File: config.mk
export PLATFORM = asap7
export DESIGN_NAME = snake_head_stepper_flat
export DESIGN_NICKNAME = d
export VERILOG_FILES = /design/src/rtl/snake_head_stepper_if.sv /design/src/rtl/snake_head_stepper.sv /design/src/flat_wrapper.sv
export SDC_FILE = /design/constraint.sdc
export NUM_CORES = 1
export LEC_CHECK = 0
export ABC_AREA = 1
export BUFFER_PORTS_ARGS = -buffer_cell BUFx2_ASAP7_75t_R
export CAP_MARGIN = 0
export CORE_MARGIN = 1.5
export CORE_UTILIZATION = 61
export CORNER = BC
export CTS_BUF_LIST = BUFx16f_ASAP7_75t_R
export DETAILED_ROUTE_END_ITERATION = 16
export HOLD_SLACK_MARGIN = 12.0
export PLACE_DENSITY_LB_ADDON = 0.1
export SETUP_SLACK_MARGIN = 20.0
export SLEW_MARGIN = 25
export SYNTH_ARGS = -nofsm -noshare
export SYNTH_HDL_FRONTEND = slang
export SYNTH_SLANG_ARGS = --single-unit
export TNS_END_PERCENT = 5
File: constraint.sdc
# times in ps, capacitances in fF
create_clock -name clk -period 340 [get_ports clk]
set_input_delay 17 -clock clk [delete_from_list [all_inputs] [get_ports clk]]
set_output_delay 17 -clock clk [all_outputs]
set_load 1 [all_outputs]
File: src/rtl/snake_head_stepper_if.sv
// Joystick-to-head bundle between buttons and body/renderer logic.
// Ports: direction/start/pause in; head_x/head_y/heading/step/running/game_over out.
interface snake_head_stepper_if #(
  parameter int X_W = 6,
  parameter int Y_W = 5
);
  logic [1:0]     direction;
  logic           start;
  logic           pause;
  logic [X_W-1:0] head_x;
  logic [Y_W-1:0] head_y;
  logic [1:0]     heading;
  logic           step;
  logic           running;
  logic           game_over;

  modport master (
    output direction, start, pause,
    input  head_x, head_y, heading,
    input  step, running, game_over
  );

  modport slave (
    input  direction, start, pause,
    output head_x, head_y, heading,
    output step, running, game_over
  );
endinterface

File: src/rtl/snake_head_stepper.sv
// Snake head stepper: ticks the game, rejects reversals, moves head, detects walls.
// Ports: clk, rst_n (async low), bus (slave: direction/start/pause -> head/step/flags).
module snake_head_stepper #(
  parameter int GRID_W   = 40,
  parameter int GRID_H   = 30,
  parameter int X_W      = 6,
  parameter int Y_W      = 5,
  parameter int TICK_DIV = 12500000,
  parameter int START_X  = 20,
  parameter int START_Y  = 15
) (
  input logic clk,
  input logic rst_n,
  snake_head_stepper_if.slave bus
);
  localparam int CW = $clog2(TICK_DIV);
  localparam logic [CW-1:0] LAST = CW'(TICK_DIV - 1);
  localparam logic [1:0] UP    = 2'b00;
  localparam logic [1:0] RIGHT = 2'b01;
  localparam logic [1:0] DOWN  = 2'b10;
  localparam logic [1:0] LEFT  = 2'b11;
  localparam logic [X_W-1:0] SX = X_W'(START_X);
  localparam logic [Y_W-1:0] SY = Y_W'(START_Y);
  localparam logic [X_W-1:0] XMAX = X_W'(GRID_W - 1);
  localparam logic [Y_W-1:0] YMAX = Y_W'(GRID_H - 1);

  typedef enum logic [1:0] {
    IDLE, RUN, DEAD
  } state_t;

  state_t         state_q, state_d;
  logic [CW-1:0]  cnt_q, cnt_d;
  logic [X_W-1:0] x_q, x_d, nx;
  logic [Y_W-1:0] y_q, y_d, ny;
  logic [1:0]     hd_q, hd_d, new_hd;
  logic           step_q, step_d;
  logic           hit;

  // Opposite directions differ only in bit 1.
  assign new_hd = (bus.direction == (hd_q ^ 2'b10))
                ? hd_q : bus.direction;

  // Wall check happens before the move, so no wrap can leak out.
  always_comb begin
    hit = 1'b0;
    nx  = x_q;
    ny  = y_q;
    unique case (new_hd)
      UP: begin
        if (y_q == '0) hit = 1'b1;
        else ny = y_q - Y_W'(1);
      end
      DOWN: begin
        if (y_q == YMAX) hit = 1'b1;
        else ny = y_q + Y_W'(1);
      end
      LEFT: begin
        if (x_q == '0) hit = 1'b1;
        else nx = x_q - X_W'(1);
      end
      RIGHT: begin
        if (x_q == XMAX) hit = 1'b1;
        else nx = x_q + X_W'(1);
      end
      default: hit = 1'b0;
    endcase
  end

  always_comb begin
    state_d = state_q;
    cnt_d   = cnt_q;
    x_d     = x_q;
    y_d     = y_q;
    hd_d    = hd_q;
    step_d  = 1'b0;
    unique case (state_q)
      IDLE: begin
        if (bus.start) begin
          state_d = RUN;
          cnt_d   = '0;
        end
      end
      RUN: begin
        if (!bus.pause) begin
          if (cnt_q == LAST) begin
            cnt_d = '0;
            hd_d  = new_hd;
            if (hit) begin
              state_d = DEAD;
            end else begin
              x_d    = nx;
              y_d    = ny;
              step_d = 1'b1;
            end
          end else begin
            cnt_d = cnt_q + CW'(1);
          end
        end
      end
      DEAD: begin
        if (bus.start) begin
          state_d = RUN;
          cnt_d   = '0;
          x_d     = SX;
          y_d     = SY;
          hd_d    = UP;
        end
      end
      default: state_d = IDLE;
    endcase
  end

  always_ff @(posedge clk or negedge rst_n) begin
    if (!rst_n) begin
      state_q <= IDLE;
      cnt_q   <= '0;
      x_q     <= SX;
      y_q     <= SY;
      hd_q    <= UP;
      step_q  <= 1'b0;
    end else begin
      state_q <= state_d;
      cnt_q   <= cnt_d;
      x_q     <= x_d;
      y_q     <= y_d;
      hd_q    <= hd_d;
      step_q  <= step_d;
    end
  end

  assign bus.head_x    = x_q;
  assign bus.head_y    = y_q;
  assign bus.heading   = hd_q;
  assign bus.step      = step_q;
  assign bus.running   = (state_q == RUN);
  assign bus.game_over = (state_q == DEAD);
endmodule

File: src/flat_wrapper.sv
// flat-port wrapper written by rule: the top's interface ports become plain ports
module snake_head_stepper_flat 
#(
  parameter int GRID_W   = 40,
  parameter int GRID_H   = 30,
  parameter int X_W      = 6,
  parameter int Y_W      = 5,
  parameter int TICK_DIV = 12500000,
  parameter int START_X  = 20,
  parameter int START_Y  = 15
)
  (clk, rst_n, bus_direction, bus_start, bus_pause, bus_head_x, bus_head_y, bus_heading, bus_step, bus_running, bus_game_over);
  snake_head_stepper_if #(.X_W(X_W), .Y_W(Y_W)) bus_i ();
  input logic clk;
  input logic rst_n;
  input wire logic [$bits(bus_i.direction)-1:0] bus_direction;
  input wire logic [$bits(bus_i.start)-1:0] bus_start;
  input wire logic [$bits(bus_i.pause)-1:0] bus_pause;
  output wire logic [$bits(bus_i.head_x)-1:0] bus_head_x;
  output wire logic [$bits(bus_i.head_y)-1:0] bus_head_y;
  output wire logic [$bits(bus_i.heading)-1:0] bus_heading;
  output wire logic [$bits(bus_i.step)-1:0] bus_step;
  output wire logic [$bits(bus_i.running)-1:0] bus_running;
  output wire logic [$bits(bus_i.game_over)-1:0] bus_game_over;
  assign bus_i.direction = bus_direction;
  assign bus_i.start = bus_start;
  assign bus_i.pause = bus_pause;
  assign bus_head_x = bus_i.head_x;
  assign bus_head_y = bus_i.head_y;
  assign bus_heading = bus_i.heading;
  assign bus_step = bus_i.step;
  assign bus_running = bus_i.running;
  assign bus_game_over = bus_i.game_over;
  snake_head_stepper #(.GRID_W(GRID_W), .GRID_H(GRID_H), .X_W(X_W), .Y_W(Y_W), .TICK_DIV(TICK_DIV), .START_X(START_X), .START_Y(START_Y)) u_core (.clk(clk), .rst_n(rst_n), .bus(bus_i));
endmodule
==> reports/metrics.csv, run 1 <==
metric,value,unit
status,finished clean,
drv_slew,0,
max_freq,3.292,GHz
period_share,89.34,%
cp.arrival,321,ps
grt_usage,7.729,%
synth.distinct_cells,36,
netlist_instances,323,
r2r_setup_slack,36,ps
grt_pass1_wl,1297,um
setup_viol,0,
yosysTopAreaCellShare,35.24,%
cap_violations,0,
antenna_left,0,
nets,399,
htreeDepth,2,
fp.dieW,11.40,um
drive_above_1_share,20.00,%
final_core_util,73.20,%
synth-simple-area-share,32.33,%
ys_warn_count,1,
insertedDiodeCount,0,
core_area,67.80,um2
initial_core_util,63.46,%
post-dp-hpwl,597.3,um
yosys.area_share.xor_xnor,6.337,%
clk_pin_slew,9,ps
io_pins,22,
syn_area,43.03,um2
rsz0062_at_grt,false,
worstRegToRegCells,11,
critical_path_class,flip-flop to flip-flop,
clockBufferDepth,2,
routedWlPerCell,1.700,um
setup_tns,0,ps
grt_overflow,0,
ir_drop,4.643,mV
yosysTopAreaCell,DFFASRHQNx1,
worstPathRequired,358,ps
cts.sinks,40,
wl,765,um
p_leak,0.02685,uW
synth_fa_ha_area_share,1.423,%
chipHeight,11.40,um
clock-root-buffer,BUFx16f,
num_vias,2986,
cts_buffers,5,
clk_latency,32,ps
yosysSeqAreaShare,35.24,%
ys_ff_latch,40,
min_path_type,input port to asynchronous set/reset pin,
end_kind,flip-flop,
synth_ff_type,DFFASRHQNx1,
regToRegEndpoint,u_core.bus.head_y[3]$_DFFE_PN1P_,
synth_compound_area_share,18.10,%
drc,0,
die-area,129.9,um2
grt_max_degree,41,
synthTopCellsByCount,"INVx1, DFFASRHQNx1, NAND2x1",
place.gp.congestion,0.5620,
clock_skew,2.691,ps
crit_start,u_core.bus.heading[0]$_DFFE_PN0P_,
p_per_area,10740,nW/um2
worstMarginPinSlew,139.5,ps
first_global_vias,2814,
crit_path_start_kind,flip-flop,
r2r-start,u_core.bus.heading[0]$_DFFE_PN0P_,
ys_async_sr_fraction,100.0,%
period_minus_slack,303.8,ps
timing.final.hold_violations,0,
relSlewSlack,56.40,%
synth_most_common_cell,INVx1,
cts_tree,built,
first_pass_iters,3,
synth_comb_area_leader,simple AND/OR/NAND/NOR gates,
area_growth,15.35,%
numPortBuffers,21,
cts_resized,0,
rows,30,
path_max_fanout,7,
synth.top_cells.by_area,"DFFASRHQNx1, NAND2x1, NOR2x1, OAI21x1, XOR2x2",
synth_area_per_cell,0.1332,um2
total_power,533.2,uW
drt-initial-drc-count,37,
vias_per_cell,6.636,
where the power goes:
part	switching, uW	internal, uW	total, uW	leakage (uW)
Clock	71.7	136	207	0.00170
Combinational	77.2	57.4	135	0.0208
Sequential	28.2	163	191	0.00440
layout by cell type (no fill, tap or decap), types with 3 or more instances in the layout:
| cell type | count |
|---|---|
| NAND2x1 | 39 |
| NOR3x1 | 6 |
| AOI21x1 | 13 |
| AND2x2 | 8 |
| BUFx16f | 5 |
| DFFASRHQNx1 | 40 |
| AO21x1 | 13 |
| NAND3x1 | 8 |
| FAx1 | 3 |
| BUFx2 | 23 |
| XNOR2x2 | 3 |
| AND3x1 | 20 |
| INVx2 | 5 |
| AOI211x1 | 5 |
| TIEHIx1 | 40 |
| NOR2x1 | 34 |
| XOR2x2 | 14 |
| INVx1 | 48 |
| AND4x1 | 8 |
| NAND2x2 | 3 |
| OAI21x1 | 22 |
| OA21x2 | 7 |
| AO22x1 | 3 |
how the worst max path moves through the flow:
stage               slack, ps  cells after the start                          endpoint
CTS                        36                     11  u_core.bus.head_y[3]$_DFFE_PN1P_
floorplan                  53                     11  u_core.bus.head_y[3]$_DFFE_PN1P_
detailed placement         37                     11  u_core.bus.head_y[3]$_DFFE_PN1P_
finish                     36                     11  u_core.bus.head_y[3]$_DFFE_PN1P_
global placement           46                     11  u_core.bus.head_y[3]$_DFFE_PN1P_
global route               26                     11  u_core.bus.head_y[3]$_DFFE_PN1P_
per-stage QoR:
step | hold WS [ps] | cells | cell area (um2) | setup slack [ps]
floorplan | -8.792 | 362 | 44.73 | 53.18
global placement | 36.17 | 441 | 47.76 | 46.46
detailed placement | 36.69 | 441 | 47.76 | 36.87
CTS | 13.66 | 450 | 49.63 | 36.01
global route | 15.63 | 450 | 49.63 | 26.03
finish | 12.15 | 450 | 49.63 | 36.24
layout make-up:
| type | instances | area (um2) |
|---|---|---|
| Tie cell | 40 | 1.750 |
| Inverter | 52 | 2.362 |
| Clock buffer | 5 | 1.604 |
| Multi-Input combinational cell | 226 | 25.03 |
| Timing Repair Buffer | 25 | 1.852 |
| Sequential cell | 40 | 15.16 |
| Clock inverter | 2 | 0.1166 |
| Fill cell | 358 | 18.17 |
| Tap cell | 60 | 1.750 |
routing by layer:
metal | up-vias | global-route usage [%] | wire length, um
M4 | 22 | 1.905 | 69
M5 | 0 | 1.608 | 15
M3 | 161 | 15.31 | 381
M2 | 1658 | 18.69 | 298
M1 | 1145 | - | -
M6 | 0 | 0 | 0
M7 | - | 0 | 0
worst max-delay path, stage by stage (launching register included):
cell and delay, ps:
DFFASRHQNx1 55, XOR2x2 30, NAND2x1 21, AOI21x1 33, FAx1 33, INVx1 18
FAx1 22, XNOR2x2 31, OAI21x1 9, AO21x1 15, NAND3x1 9, NAND2x1 12
kinds of logic after synthesis:
group | count (synthesis)
flops | 40
other cells | 1
simple gates | 139
buf+inv | 56
fa+ha+maj | 3
xor+xnor | 17
compound gates | 67
what timing repair did:
action                                 4_1_cts  5_1_grt
hold buffers                                 2        0
endpoints found under the hold margin        2        0
setup buffers                                0        0
flip-flops by register name (all words and copies together) (netlist names):
signal	cells
u_core.bus.head_x	6
u_core.bus.head_y	5
u_core.bus.heading	2
u_core.bus.step	1
u_core.cnt_q	24
u_core.state_q	2
No activity file was read; power rests on OpenSTA's default activity.
==> run 2, diff against run 1 <==
CORE_MARGIN = unset   (was 1.5)
==> reports/metrics.csv, run 2 (synthesized netlist as in run 1, its figures left out) <==
metric,value,unit,change
status,finished clean,,
io_pins,22,,unchanged
p_comb_share,25.4,%,+0.2 points
ir_drop,4.025,mV,-13%
fillers,382,,+6.7%
min_path_type,input port to asynchronous set/reset pin,,
p_sw,170.8,uW,-3.6%
nets,399,,unchanged
crit_start,u_core.bus.heading[0]$_DFFE_PN0P_,,
r2r_setup_slack,35,ps,about the same
grt_max_degree,41,,unchanged
clk_pin_slew,8,ps,about the same
p_int,354.1,uW,-0.55%
path_max_fanout,7,,unchanged
period_minus_slack,305.2,ps,+1.466 ps
grt_overflow,0,,unchanged
vias_per_cell,6.757,,+1.8%
total_power,524.9,uW,-1.6%
period_share,89.77,%,+0.43 points
fp.dieW,10.40,um,-8.8%
critical_path_class,flip-flop to flip-flop,,
p_per_area,10600,nW/um2,-1.3%
final_common_cell,INVx1,,
final_core_util,73.03,%,-0.17 points
rows,30,,unchanged
numPortBuffers,21,,unchanged
clock_skew,2.586,ps,-0.1051 ps
rsz0062_at_grt,false,,
top_register,u_core.cnt_q,,
max_freq,3.276,GHz,-0.48%
m4_usage,2.106,%,+0.20 points
end_kind,flip-flop,,
cap_violations,0,,unchanged
p_seq_share,36.4,%,+0.5 points
largest_register_ffs,24,,unchanged
timing.final.hold_violations,0,,unchanged
post-dp-hpwl,597.3,um,unchanged
die-area,108.1,um2,-17%
core_area,67.80,um2,unchanged
busiest_layer,M2,,
setup_viol,0,,unchanged
wl,761,um,-0.52%
setup_tns,0,ps,unchanged
whs,7.877,ps,-4.268 ps
num_vias,3027,,+1.4%
drc,0,,unchanged
clock_power_share,38.1,%,-0.8 points
grt.m2_usage,21.90,%,+3.2 points
drt-initial-drc-count,24,,-35%
insertedDiodeCount,0,,unchanged
cts_resized,0,,unchanged
chipHeight,10.40,um,-8.8%
place.gp.congestion,0.5796,,+3.1%
grt_pass1_wl,1270,um,-2.1%
antenna_left,0,,unchanged
routedWlPerCell,1.699,um,about the same
cp.arrival,323,ps,+2 ps
first_pass_iters,2,,-1
p_sw_share,32.53,%,-0.68 points
crit_path_start_kind,flip-flop,,
grt_usage,8.925,%,+1.2 points
clock-root-buffer,BUFx16f,,
initial_core_util,63.46,%,unchanged
cts_tree,built,,
cts_buffers,5,,unchanged
final_cell_mix,"INVx1, DFFASRHQNx1, TIEHIx1, NAND2x1, NOR2x1",,
drv_slew,0,,unchanged
final_cells,448,,-0.44%
worstRegToRegCells,11,,unchanged
use_m3,17.39,%,+2.1 points
htreeDepth,2,,unchanged
first_global_vias,2801,,-0.46%
placed_cells,441,,unchanged
clk_latency,32,ps,about the same
area_growth,15.08,%,
cts.sinks,40,,unchanged
r2r-start,u_core.bus.heading[0]$_DFFE_PN0P_,,
worstMarginPinSlew,147.6,ps,+8.065 ps
relSlewSlack,53.88,%,-2.5 points
p_leak,0.02679,uW,-0.24%
worstPathRequired,358,ps,about the same
clockBufferDepth,2,,unchanged
drive_above_1_share,19.59,%,-0.41 points
[run 2: area by class of cell]
cell class              instances  area [um2]  area share [%]
repair buffers                 25       1.852           3.740
flip-flops and latches         40       15.16           30.62
clock buffers                   5       1.604           3.239
inverters                      52       2.362           4.770
well taps                      60       1.750           3.534
multi-input cells             226       25.03           50.56
tie cells                      40       1.750           3.534
[run 2: power by group through the flow]
stage / registers [uW] / logic [uW] / clock network (uW)
global route: 193 / 140 / 206
floorplan: 189 / 117 / 0
global placement: 192 / 131 / 0
CTS: 191 / 133 / 202
detailed placement: 193 / 132 / 0
finish: 191 / 134 / 200
[run 2: through the flow]
step	cell area (um2)	setup slack [ps]
finish	49.51	34.78
detailed placement	47.76	37.63
floorplan	44.73	53.18
global route	49.51	24.40
global placement	47.76	46.43
CTS	49.51	37.16
[run 2: repair_timing]
item                      in CTS  in global routing
hold endpoints to repair       3                  0
setup buffers                  0                  0
hold buffers                   2                  0
[run 2: path summary, 6_finish.rpt]
check / endpoint
max reg2reg: u_core.bus.head_y[3]$_DFFE_PN1P_
min in group clk: u_core.bus.step$_DFF_PN0_
min reg2reg: u_core.cnt_q[9]$_DFFE_PN0P_
min: u_core.bus.head_y[4]$_DFFE_PN0P_
max: u_core.bus.head_y[3]$_DFFE_PN1P_
max in group asynchronous: u_core.bus.head_x[4]$_DFFE_PN1P_
[run 2: routing by layer]
metal  part of all wire [%]  vias up  wire length (um)
M7                        0        -                 0
M6                        0        0                 0
M5                      2.2        0                17
M4                      9.6       17                73
M3                       49      174               374
M2                       39     1693               295
M1                        -     1143                 -
[run 2: critical path, stage by stage (launching register included)]
cell	delay, ps
DFFASRHQNx1	56
XOR2x2	31
NAND2x1	20
AOI21x1	32
FAx1	33
INVx1	18
FAx1	22
XNOR2x2	31
OAI21x1	10
AO21x1	15
NAND3x1	9
NAND2x1	12
==> run 3, diff against run 2 <==
HOLD_SLACK_MARGIN = unset   (was 12.0)
MAX_ROUTING_LAYER = M5   (was unset)
==> reports/metrics.csv, run 3 (synthesized netlist as in run 1, its figures left out) <==
metric,value,unit,change
min-delay-start,bus_pause,,
clockBufferDepth,2,,unchanged
path_max_fanout,7,,unchanged
p_int,356.0,uW,+0.53%
period_share,89.27,%,-0.50 points
busiest_layer,M2,,
insertedDiodeCount,0,,unchanged
num_vias,3005,,-0.73%
p_comb_share,25.1,%,-0.3 points
p_sw,175.4,uW,+2.7%
drc,0,,unchanged
cts.sinks,40,,unchanged
clock-root-buffer,BUFx16f,,
p_sw_share,33.01,%,+0.47 points
p_seq_share,35.9,%,-0.5 points
cts_tree,built,,
cp.arrival,322,ps,-2 ps
p_per_area,10730,nW/um2,+1.2%
nets,397,,-0.50%
numPortBuffers,21,,unchanged
rsz0062_at_grt,false,,
first_global_vias,2742,,-2.1%
clock_skew,2.151,ps,-0.4347 ps
initial_core_util,63.46,%,unchanged
drt-initial-drc-count,40,,+67%
crit_start,u_core.bus.heading[0]$_DFFE_PN0P_,,
htreeDepth,2,,unchanged
ir_drop,4.317,mV,+7.3%
setup_viol,0,,unchanged
postCtsSetupRepairBufs,0,,unchanged
end_kind,flip-flop,,
relSlewSlack,54.65,%,+0.77 points
cts_buffers,5,,unchanged
grt_pass1_wl,1270,um,unchanged
min_path_type,input port to flip-flop,,
grt.m2_usage,22.15,%,+0.26 points
status,finished clean,,
max_freq,3.295,GHz,+0.56%
top_register,u_core.cnt_q,,
final_common_cell,INVx1,,
worstPathRequired,358,ps,about the same
largest_register_ffs,24,,unchanged
m4_usage,1.811,%,-0.30 points
grt_max_degree,41,,unchanged
post-dp-hpwl,595.2,um,-0.35%
worstMarginPinSlew,145.1,ps,-2.462 ps
r2r-start,u_core.bus.heading[0]$_DFFE_PN0P_,,
final_cell_mix,"INVx1, DFFASRHQNx1, TIEHIx1, NAND2x1, NOR2x1",,
chipHeight,10.40,um,unchanged
setup_tns,0,ps,unchanged
period_minus_slack,303.5,ps,-1.696 ps
antenna_left,0,,unchanged
drive_above_1_share,19.28,%,-0.31 points
clock_power_share,39.0,%,+0.9 points
critical_path_class,flip-flop to flip-flop,,
routedWlPerCell,1.670,um,-1.7%
fillers,368,,-3.7%
cts_resized,0,,unchanged
p_leak,0.02677,uW,about the same
drv_slew,0,,unchanged
grt_usage,11.55,%,+2.6 points
area_growth,15.08,%,unchanged
crit_path_start_kind,flip-flop,,
vias_per_cell,6.693,,-0.95%
place.gp.congestion,0.5982,,+3.2%
core_area,67.80,um2,unchanged
clk_latency,32,ps,about the same
final_core_util,73.03,%,unchanged
hold_buffers,0,,-2
io_pins,22,,unchanged
timing.final.hold_violations,0,,unchanged
grt_overflow,0,,unchanged
rows,30,,unchanged
fp.dieW,10.40,um,unchanged
wl,750,um,-1.4%
first_pass_iters,2,,unchanged
use_m3,17.16,%,-0.23 points
die-area,108.1,um2,unchanged
clk_pin_slew,8,ps,about the same
cap_violations,0,,unchanged
==> run 3: final cells by class <==
cell class	count	area, um2	area share (%)
inverters	52	2.362	4.770
clock buffers	5	1.604	3.239
flip-flops and latches	40	15.16	30.62
multi-input cells	226	25.03	50.56
well taps	60	1.750	3.534
repair buffers	23	1.706	3.445
clock inverters	3	0.1458	0.2945
tie cells	40	1.750	3.534
==> run 3: final timing paths <==
kind                                                     to  slack, ps  cells past startpoint
max                        u_core.bus.head_y[3]$_DFFE_PN1P_         36                     11
min                               u_core.bus.step$_DFF_PN0_          4                      2
max reg2reg                u_core.bus.head_y[3]$_DFFE_PN1P_         36                     11
min reg2reg                     u_core.cnt_q[9]$_DFFE_PN0P_         44                      1
max in group asynchronous  u_core.bus.head_x[4]$_DFFE_PN1P_        268                      1
min in group asynchronous  u_core.bus.head_y[4]$_DFFE_PN0P_          8                      1
==> run 3: layer usage <==
layer,wire length (um),up-vias,share of wire [%]
M1,-,1142,-
M2,294,1654,39
M3,367,189,49
M4,70,20,9.3
M5,17,0,2.3
M6,0,0,0
M7,0,-,0
==> run 3: metrics by stage <==
| stage | hold slack (ps) | cells | instance area (um2) | setup slack [ps] | power, uW |
|---|---|---|---|---|---|
| 4_1_cts | 3.413 | 449 | 49.51 | 37.49 | 532.5 |
| 2_1_floorplan | -8.792 | 362 | 44.73 | 53.18 | 306.4 |
| 5_1_grt | 4.594 | 449 | 49.51 | 26.62 | 544.9 |
| 3_5_place_dp | 36.66 | 441 | 47.76 | 38.18 | 324.9 |
| 3_3_place_gp | 36.38 | 441 | 47.76 | 46.37 | 322.8 |
| 6_report | 4.021 | 449 | 49.51 | 36.47 | 531.4 |
==> run 3: power groups by stage <==
stage          Combinational [uW]  Sequential [uW]  Clock, uW
2_1_floorplan                 117              189          0
3_3_place_gp                  131              192          0
3_5_place_dp                  132              193          0
4_1_cts                       133              191        209
5_1_grt                       139              192        213
6_report                      133              191        207
==> run 3: critical path: stages, from the launching register on <==
cell	delay (ps)
DFFASRHQNx1	56
XOR2x2	31
NAND2x1	21
AOI21x1	32
FAx1	32
INVx1	17
FAx1	21
XNOR2x2	31
OAI21x1	9
AO21x1	15
NAND3x1	9
NAND2x1	12
